==> config.mk <==
export PLATFORM = ihp-sg13g2
export DESIGN_NAME = i281_program_loader
export DESIGN_NICKNAME = d
export VERILOG_FILES = /design/src/rtl/i281_program_loader.sv
export SDC_FILE = /design/constraint.sdc
export NUM_CORES = 1
export LEC_CHECK = 0
export BUFFER_PORTS_ARGS = -buffer_cell sg13g2_buf_2
export CORE_MARGIN = 22
export CORE_UTILIZATION = 48
export DETAILED_ROUTE_END_ITERATION = 8
export PLACE_DENSITY = 0.77
export SLEW_MARGIN = 20
export SYNTH_ARGS = -nofsm -noshare
export SYNTH_HDL_FRONTEND = slang
export SYNTH_SLANG_ARGS = --single-unit
==> constraint.sdc <==
create_clock -name clock -period 1.1 [get_ports clock]
set_clock_uncertainty 0.2 [all_clocks]
set_input_delay 0.22 -clock clock [delete_from_list [all_inputs] [get_ports clock]]
set_output_delay 0.22 -clock clock [all_outputs]
set_load 0.01 [all_outputs]
==> src/rtl/i281_program_loader.sv <==
// Writes switch-entered instruction words into i281 code memory, one per debounced
// button press, while holding the CPU; pulses a PC clear on leaving load mode.
module i281_program_loader #(
    parameter int unsigned DEBOUNCE_CYCLES = 16,
    parameter int unsigned ADDR_W          = 6
) (
    input  logic              clock,
    input  logic              reset,
    input  logic              load_mode,
    input  logic              load_btn,
    input  logic [15:0]       inp,
    output logic [ADDR_W-1:0] cmem_addr,
    output logic [15:0]       cmem_data,
    output logic              cmem_we,
    output logic              cpu_hold,
    output logic              pc_clear,
    output logic [ADDR_W:0]   word_count,
    output logic              full
);

    localparam int unsigned     CNT_W   = (DEBOUNCE_CYCLES > 1) ? $clog2(DEBOUNCE_CYCLES) : 1;
    localparam logic [CNT_W-1:0] CNT_MAX = CNT_W'(DEBOUNCE_CYCLES - 1);
    localparam logic [ADDR_W:0]  DEPTH   = {1'b1, {ADDR_W{1'b0}}};

    typedef enum logic [1:0] {
        IDLE  = 2'd0,
        LOAD  = 2'd1,
        WRITE = 2'd2,
        EXIT  = 2'd3
    } state_t;

    state_t            state_q;
    logic              lm_s1_q, lm_s2_q;
    logic              btn_s1_q, btn_s2_q;
    logic [CNT_W-1:0]  db_cnt_q, db_cnt_d;
    logic              db_lvl_q, db_lvl_d;
    logic              db_lvl_prev_q;
    logic              strobe;
    logic [ADDR_W-1:0] cmem_addr_q;
    logic [15:0]       cmem_data_q;
    logic              cmem_we_q;
    logic              cpu_hold_q;
    logic              pc_clear_q;
    logic [ADDR_W:0]   word_count_q;
    logic [ADDR_W:0]   word_count_inc;
    logic              full_q;

    // Counter restarts on any sample agreeing with the accepted level, so only
    // an uninterrupted run of DEBOUNCE_CYCLES differing samples flips it.
    always_comb begin
        db_cnt_d = '0;
        db_lvl_d = db_lvl_q;
        if (btn_s2_q != db_lvl_q) begin
            if (db_cnt_q == CNT_MAX) begin
                db_lvl_d = btn_s2_q;
            end else begin
                db_cnt_d = db_cnt_q + CNT_W'(1);
            end
        end
    end

    assign strobe         = db_lvl_q & ~db_lvl_prev_q;
    assign word_count_inc = word_count_q + (ADDR_W + 1)'(1);

    always_ff @(posedge clock) begin
        if (reset) begin
            lm_s1_q       <= 1'b0;
            lm_s2_q       <= 1'b0;
            btn_s1_q      <= 1'b0;
            btn_s2_q      <= 1'b0;
            db_cnt_q      <= '0;
            db_lvl_q      <= 1'b0;
            db_lvl_prev_q <= 1'b0;
        end else begin
            lm_s1_q       <= load_mode;
            lm_s2_q       <= lm_s1_q;
            btn_s1_q      <= load_btn;
            btn_s2_q      <= btn_s1_q;
            db_cnt_q      <= db_cnt_d;
            db_lvl_q      <= db_lvl_d;
            db_lvl_prev_q <= db_lvl_q;
        end
    end

    always_ff @(posedge clock) begin
        if (reset) begin
            state_q      <= IDLE;
            cmem_addr_q  <= '0;
            cmem_data_q  <= '0;
            cmem_we_q    <= 1'b0;
            cpu_hold_q   <= 1'b0;
            pc_clear_q   <= 1'b0;
            word_count_q <= '0;
            full_q       <= 1'b0;
        end else begin
            cmem_we_q  <= 1'b0;
            pc_clear_q <= 1'b0;
            case (state_q)
                IDLE: begin
                    cpu_hold_q <= 1'b0;
                    if (lm_s2_q) begin
                        state_q      <= LOAD;
                        cpu_hold_q   <= 1'b1;
                        cmem_addr_q  <= '0;
                        word_count_q <= '0;
                        full_q       <= 1'b0;
                    end
                end
                LOAD: begin
                    // Leaving load mode wins over a coincident press.
                    if (!lm_s2_q) begin
                        state_q    <= EXIT;
                        pc_clear_q <= 1'b1;
                    end else if (strobe && !full_q) begin
                        state_q     <= WRITE;
                        cmem_data_q <= inp;
                        cmem_we_q   <= 1'b1;
                    end
                end
                WRITE: begin
                    state_q      <= LOAD;
                    cmem_addr_q  <= cmem_addr_q + ADDR_W'(1);
                    word_count_q <= word_count_inc;
                    if (word_count_inc == DEPTH) begin
                        full_q <= 1'b1;
                    end
                end
                EXIT: begin
                    state_q    <= IDLE;
                    cpu_hold_q <= 1'b0;
                end
                default: state_q <= IDLE;
            endcase
        end
    end

    assign cmem_addr  = cmem_addr_q;
    assign cmem_data  = cmem_data_q;
    assign cmem_we    = cmem_we_q;
    assign cpu_hold   = cpu_hold_q;
    assign pc_clear   = pc_clear_q;
    assign word_count = word_count_q;
    assign full       = full_q;

endmodule

==> implementation parameters, run 1 <==
Parameter                              Value

Min path
  Worst hold-check path type ... flop to flop

Clock network
  Cell chosen for the clock root ... sg13g2_buf_4
  TritonCTS clock tree ... done
  CTS sink count ... between 40 and 50
  Reg clk slew, reported paths ... around 0.050 ns
  Clock latency on the worst-skew pair ... ~0.23 ns
  TritonCTS buffer count ... 9
  H-Tree Level Count ... 3
  CTS Buffer Depth ... 2

Timing
  Max-fanout violation count ... 0
  Final worst path period share ... 1.06
  Final setup vio count ... 20
  Setup repair after global routing missed its margin ... yes
  Maximum clock frequency ... 0.856 GHz
  Tightest slew margin relative to the limit ... 0.917
  Worst slew pin tran ... between 0.2 and 0.25 ns
  Worst hold slack after final layout ... roughly 0.061 ns
  Crit path setup slack, layout ... -0.0685 ns
  Clock period minus final worst setup slack ... approximately 1.2 ns
  Number of slew-limit violations in the final report ... 0
  Final Hold Fails ... 0
  Setup TNS after final layout ... -0.880 ns

Drt
  Routed wire per std cell ... between 20 and 25 um
  Detailed Route WL ... 7700 um
  Antenna violation net count after detailed routing ... 0
  Routed wire length on Metal3 ... 2770 um
  Number of vias after detailed routing ... approximately 1800
  Starting DRT DRC Count ... 103
  Wire length on Metal2 ... approximately 4800 um
  Pre-antenna DRT Iters ... 4
  Metal4 Wirelength ... between 100 and 150 um
  Total DRC errors in the routed layout ... 0
  Via density per instance ... between 4 and 5

Placement
  Routability Congestion ... between 0.4 and 0.5
  Count of input and output buffers ... 52
  Detailed-placement wirelength estimate ... between 5000 and 6000 um

Logic synthesis
  Cell taking the most area after synthesis ... sg13g2_dfrbpq_1
  Yosys warning total ... 1
  Cells after Synth ... roughly 210
  Top area cells in the synthesized netlist ... sg13g2_dfrbpq_1, sg13g2_a21oi_1, sg13g2_nand2_1, sg13g2_nand2b_1, sg13g2_nor2_1
  Sequential fraction of the synthesis area ... 0.579
  Portion of synthesized cell area occupied by the leading cell type ... 0.579
  Area of the mapped netlist ... ~0.0038 mm2
  #FFs+latches synth ... 45
  Number of distinct library cells after synthesis ... 29
  Average size of a mapped cell ... ~18 um2

Floorplan
  N_taps ... 0
  Floorplan die area ... 0.0177 mm2
  Height of the die ... about 130 um
  Number of primary I/O pins ... between 50 and 60
  # rows ... 23
  Initial Util ... 0.494
  Die span in x ... approximately 130 um
  Placeable core area ... just under 0.008 mm2

Worst setup path
  Required time of the worst setup path ... 1.01 ns
  Startpoint-to-endpoint class of the critical path ... flop to flop
  Worst r2r dst ... cmem_data[6]
  Crit path max fanout ... 8
  Launching element of the worst setup path ... state_q[0]
  Critical Path Source Type ... flop
  Reg-to-reg slack, setup ... -0.07 ns
  Data arrival time at the worst-slack endpoint ... around 1.1 ns
  Worst Reg2Reg Path Length in Cells ... 5
  Capture point of the critical path ... cmem_data[6]
  Startpoint of the lowest-slack register-to-register path ... state_q[0]
  Critical Path Sink Type ... flop

Layout
  Most used cells in the layout excluding fill and tap cells ... sg13g2_buf_2, sg13g2_tiehi, sg13g2_dfrbpq_1, sg13g2_buf_1, sg13g2_nand2_1
  Layout area overhead ... 44.2%
  Number of fillers in the final layout ... between 300 and 400
  Net count of the finished layout ... 392
  Commonest non-fill, non-tap cell in the layout ... sg13g2_buf_2
  Share of final-layout standard cells stronger than drive strength 1 ... 0.319
  Diode insertion count for antenna repair ... 0

Global routing
  Pin count of the biggest net entering global routing ... 9
  First-pass GRT wire length ... 11500 um
  Global-route usage over all layers ... 0.0589
  Vias in the first global route ... 1879
  GR Overflow Total ... 0
  Initial antenna violation count ... 0

Power and ir drop
  Static Leakage ... approximately 170 nW
  Cell Pwr Density ... around 560 mW/mm2
  Maximum resistive drop on vdd ... ~5.1 mV

Outcome
  Violated checks ... setup timing
  Status ... complete, but fails checks

Job
  Max cap viols ... 0
-- area by class of cell --
type	instances	area, um2	share of cell area
flip-flops and latches	45	2220	0.403
multi-input cells	145	1510	0.274
repair buffers	118	1260	0.228
tie cells	45	327	0.0594
clock buffers	9	131	0.0238
inverters	8	45.4	0.00825
clock inverters	3	16.3	0.00297
-- registers in the layout, indices dropped and copies added, names as in the netlist --
name	cells
cpu_hold	1
state_q	2
full	1
db_cnt_q	4
pc_clear	1
lm_s1_q	1
cmem_we	1
db_lvl_q	1
cmem_addr	6
btn_s2_q	1
lm_s2_q	1
cmem_data	16
word_count	7
db_lvl_prev_q	1
btn_s1_q	1
-- kinds of logic after synthesis --
family	share of synthesized area
and+or+nand+nor	0.219
other	0.00190
DFF	0.579
buffers and inverters	0.0581
xor gates and xnor gates	0.0267
AOI/OAI and AO/OA	0.0966
muxes	0.0190
-- report_power, final --
| group | switching, mW | internal [mW] |
|---|---|---|
| combinational | 0.0941 | 0.0998 |
| clock | 0.363 | 0.309 |
| sequential | 0.00798 | 2.23 |
| total | 0.465 | 2.64 |
-- timing repair --
item,CTS,global route
setup endpoints to repair,29,33
setup buffers,1,11
pin swaps,1,15
hold endpoints to repair,18,0
gates resized for setup,9,42
hold buffers,19,0
-- metrics by stage --
stage                     instances   util  power, mW  area [um2]  worst slack (ns)
after detailed placement        333  0.612       2.39        4720           -0.0721
final                           373  0.712       3.10        5500           -0.0685
after global routing            373  0.712       3.19        5500            -0.105
after global placement          333  0.612       2.39        4720           -0.0655
after floorplan                 253      -       2.33        4160           -0.0230
after CTS                       365  0.677       3.09        5220           -0.0308
-- critical path, stage by stage (launching register included) --
cell and delay (ns):
sg13g2_dfrbpq_2 0.19, sg13g2_nor2b_2 0.10, sg13g2_and4_2 0.29, sg13g2_buf_8 0.12, sg13g2_nand2b_1 0.08, sg13g2_a21oi_2 0.06
-- Yosys cell counts (all sizes together) --
master  instances
nand3b          1
nand3           1
buf            10
nand2b         19
a22oi           2
xor2            3
nand2          32
a21oi          29
mux2            4
and4            2
nand4           2
inv             8
tiehi           1
nor4            4
nor2b           7
or2             1
and2            3
nor2           17
nor3            2
o21ai           8
xnor2           4
or3             4
dfrbpq         45
-- per-layer routing --
layer,up-vias,GRT usage,part of all wire
Metal5,-,0,0
Metal4,0,0,0.017
Metal3,32,0.0796,0.36
Metal2,770,0.167,0.62
Metal1,1010,-,-
-- worst min path at each step --
stage	start	to	slack [ns]	depth (start not counted)
4_1_cts	btn_s1_q	btn_s2_q	0.06	1
3_5_place_dp	btn_s1_q	btn_s2_q	0.05	1
2_1_floorplan	btn_s1_q	btn_s2_q	0.05	1
5_1_grt	btn_s1_q	btn_s2_q	0.07	1
3_3_place_gp	btn_s1_q	btn_s2_q	0.05	1
6_report	btn_s1_q	btn_s2_q	0.06	1
Note: power is estimated with default switching activity, not from simulation.
==> run 2: changes to the inputs <==
- PLACE_DENSITY: 0.77 -> 0.79
==> implementation parameters, run 2 (same netlist as run 1, synthesis figures left out) <==
Parameter                              Value

Outcome
  Status ... complete, but fails checks
  Violated checks ... setup timing

Worst setup path
  Worst Reg2Reg Path Length in Cells ... 5 (unchanged)
  Required time of the worst setup path ... 1.00 ns (about the same)
  Crit path max fanout ... 7 (-1)
  Launching element of the worst setup path ... state_q[0]
  Cells traversed along the worst timing path ... nor2b_2 > and4_2 > buf_8 > nand2_2 > a21oi_2
  Maximum cell stage delay along the critical path ... 0.27 ns (-0.02 ns)
  Critical Path Sink Type ... flop
  Capture point of the critical path ... cmem_data[9]
  Reg-to-reg slack, setup ... -0.07 ns (about the same)
  Data arrival time at the worst-slack endpoint ... 1.07 ns (about the same)
  Critical Path Source Type ... flop
  Worst r2r dst ... cmem_data[9]
  Slowest CP cell ... sg13g2_and4_2
  Startpoint of the lowest-slack register-to-register path ... state_q[0]
  Startpoint-to-endpoint class of the critical path ... flop to flop

Floorplan
  Height of the die ... 133 um (unchanged)
  Floorplan die area ... 0.0177 mm2 (unchanged)
  Placeable core area ... 0.00772 mm2 (unchanged)
  Number of primary I/O pins ... 53 (unchanged)
  Initial Util ... 0.494 (unchanged)
  Die span in x ... 133 um (unchanged)
  # rows ... 23 (unchanged)
  N_taps ... 0 (unchanged)

Placement
  Count of input and output buffers ... 52 (unchanged)
  Detailed-placement wirelength estimate ... 5470 um (+1.8%)
  Worst-case setup slack after placement ... -0.0841 ns (-0.0120 ns)
  Routability Congestion ... 0.479 (+0.97%)
  Number of cells in the design after placement ... 325 (-2.4%)
  Area post-placement ... 0.00468 mm2 (-0.81%)

Drt
  Routed wire length on Metal3 ... 2520 um (-9.0%)
  Via density per instance ... 4.82 (-0.82%)
  Wire length on Metal2 ... 4790 um (-0.19%)
  Max Used Layer ... Metal4
  Pre-antenna DRT Iters ... 4 (unchanged)
  Starting DRT DRC Count ... 78 (-24%)
  Routed wire per std cell ... 21.1 um (+2.1%)
  Total DRC errors in the routed layout ... 0 (unchanged)
  Metal4 Wirelength ... 215 um (+64%)
  Detailed Route WL ... 7530 um (-2.2%)
  Number of vias after detailed routing ... 1720 (-5.1%)
  Antenna violation net count after detailed routing ... 0 (unchanged)

Layout
  Most used cells in the layout excluding fill and tap cells ... sg13g2_buf_2, sg13g2_tiehi, sg13g2_dfrbpq_1, sg13g2_nand2_1, sg13g2_a21oi_1
  Final Cell Area ... 0.00529 mm2 (-3.8%)
  Final std cells w/o fill ... 357 (-4.3%)
  Net count of the finished layout ... 376 (-4.1%)
  Commonest non-fill, non-tap cell in the layout ... sg13g2_buf_2
  Share of final-layout standard cells stronger than drive strength 1 ... 0.291 (-0.0277)
  Max reg flops ... 16 (unchanged)
  Diode insertion count for antenna repair ... 0 (unchanged)
  Share of the core filled with cells ... 0.685 (-0.0268)
  Number of fillers in the final layout ... 361 (+0.56%)
  Layout area overhead ... 38.8%

Power and ir drop
  Internal power ... 2.63 mW (-0.35%)
  Static Leakage ... 187 nW (+7.1%)
  Maximum resistive drop on vdd ... 6.57 mV (+29%)
  Switching share of power ... 0.145 (-0.00427)
  Sequential share of power ... 0.727 (+0.006)
  Share of total power in the clock network ... 0.214 (-0.002)
  Cell Pwr Density ... 582 mW/mm2 (+3.0%)
  Overall power after layout ... 3.08 mW (-0.84%)
  Psw ... 448 uW (-3.7%)
  Part of the total power dissipated in combinational logic ... 0.058 (-0.004)

Timing
  Final Hold Fails ... 0 (unchanged)
  Tightest slew margin relative to the limit ... 0.916 (about the same)
  Clock period minus final worst setup slack ... 1.17 ns (+0.00642 ns)
  Maximum clock frequency ... 0.851 GHz (-0.55%)
  Final setup vio count ... 19 (-5.0%)
  Final worst path period share ... 1.07 (+0.00584)
  Number of slew-limit violations in the final report ... 0 (unchanged)
  Setup TNS after final layout ... -0.819 ns (+0.0611 ns)
  Setup repair after global routing missed its margin ... yes
  Max-fanout violation count ... 0 (unchanged)
  Crit path setup slack, layout ... -0.0749 ns (-0.00642 ns)
  Worst slew pin tran ... 0.211 ns (+0.00224 ns)
  Worst hold slack after final layout ... 0.0607 ns (-0.000399 ns)

Global routing
  Vias in the first global route ... 1797 (-4.4%)
  GR Overflow Total ... 0 (unchanged)
  First-pass GRT wire length ... 11300 um (-1.7%)
  Pin count of the biggest net entering global routing ... 9 (unchanged)
  Global-route usage over all layers ... 0.0583 (-0.000572)
  Initial antenna violation count ... 0 (unchanged)

Clock network
  H-Tree Level Count ... 3 (unchanged)
  TritonCTS clock tree ... done
  Reg clk slew, reported paths ... 0.04 ns (about the same)
  CTS sink count ... 45 (unchanged)
  TritonCTS buffer count ... 9 (unchanged)
  CTS Buffer Depth ... 2 (unchanged)
  Cell chosen for the clock root ... sg13g2_buf_4
  Clock latency on the worst-skew pair ... 0.23 ns (about the same)

Job
  Max cap viols ... 0 (unchanged)

Min path
  Worst hold-check path type ... flop to flop
[run 2: cell types whose count changed in the layout (fill, tap and decap cells not counted), sizes merged]
cell	before	now
buf	108	93
dlygate4sd3	19	18
[run 2: routing by layer]
layer   track usage  up-vias
Metal5            0        -
Metal4            0        0
Metal3       0.0728       28
Metal2        0.174      718
Metal1            -      974
[run 2: area by class of cell]
cell class                 count  area, um2  share of cell area
clock buffer                   9        131              0.0247
clock inverter                 3       16.3             0.00309
inverter                       8       45.4             0.00858
multi-input combinational    145       1460               0.276
sequential                    45       2210               0.417
tie                           45        327              0.0617
timing repair buffer         102       1100               0.209
[run 2: how the worst min path moves through the flow]
stage             start       end  slack [ns]  cells after the start
2_1_floorplan  btn_s1_q  btn_s2_q        0.05                      1
3_3_place_gp   btn_s1_q  btn_s2_q        0.05                      1
3_5_place_dp    lm_s1_q   lm_s2_q        0.05                      1
4_1_cts           reset  pc_clear        0.05                      4
5_1_grt         lm_s1_q   lm_s2_q        0.07                      1
6_report        lm_s1_q   lm_s2_q        0.06                      1
[run 2: repair_timing]
item | 4_1_cts | 5_1_grt
pin swaps | 0 | 6
setup buffers | 2 | 0
hold endpoints to repair | 18 | 0
gates resized for setup | 7 | 22
endpoints found under the setup margin | 22 | 33
hold buffers | 18 | 0
[run 2: worst max-delay path, delay by kind of cell (launching register included)]
| family | cells | cell delay (ns) |
|---|---|---|
| AND/OR/NAND/NOR | 3 | 0.45 |
| flip-flops | 1 | 0.19 |
| buffers and inverters | 1 | 0.12 |
| AO/OA/AOI/OAI | 1 | 0.08 |
[run 2: power by group through the flow]
| stage | clock, mW | combinational, mW | sequential [mW] |
|---|---|---|---|
| after detailed placement | 0 | 0.128 | 2.27 |
| after floorplan | 0 | 0.0675 | 2.27 |
| final | 0.660 | 0.179 | 2.24 |
| after global placement | 0 | 0.127 | 2.27 |
| after CTS | 0.685 | 0.171 | 2.24 |
| after global routing | 0.732 | 0.197 | 2.24 |
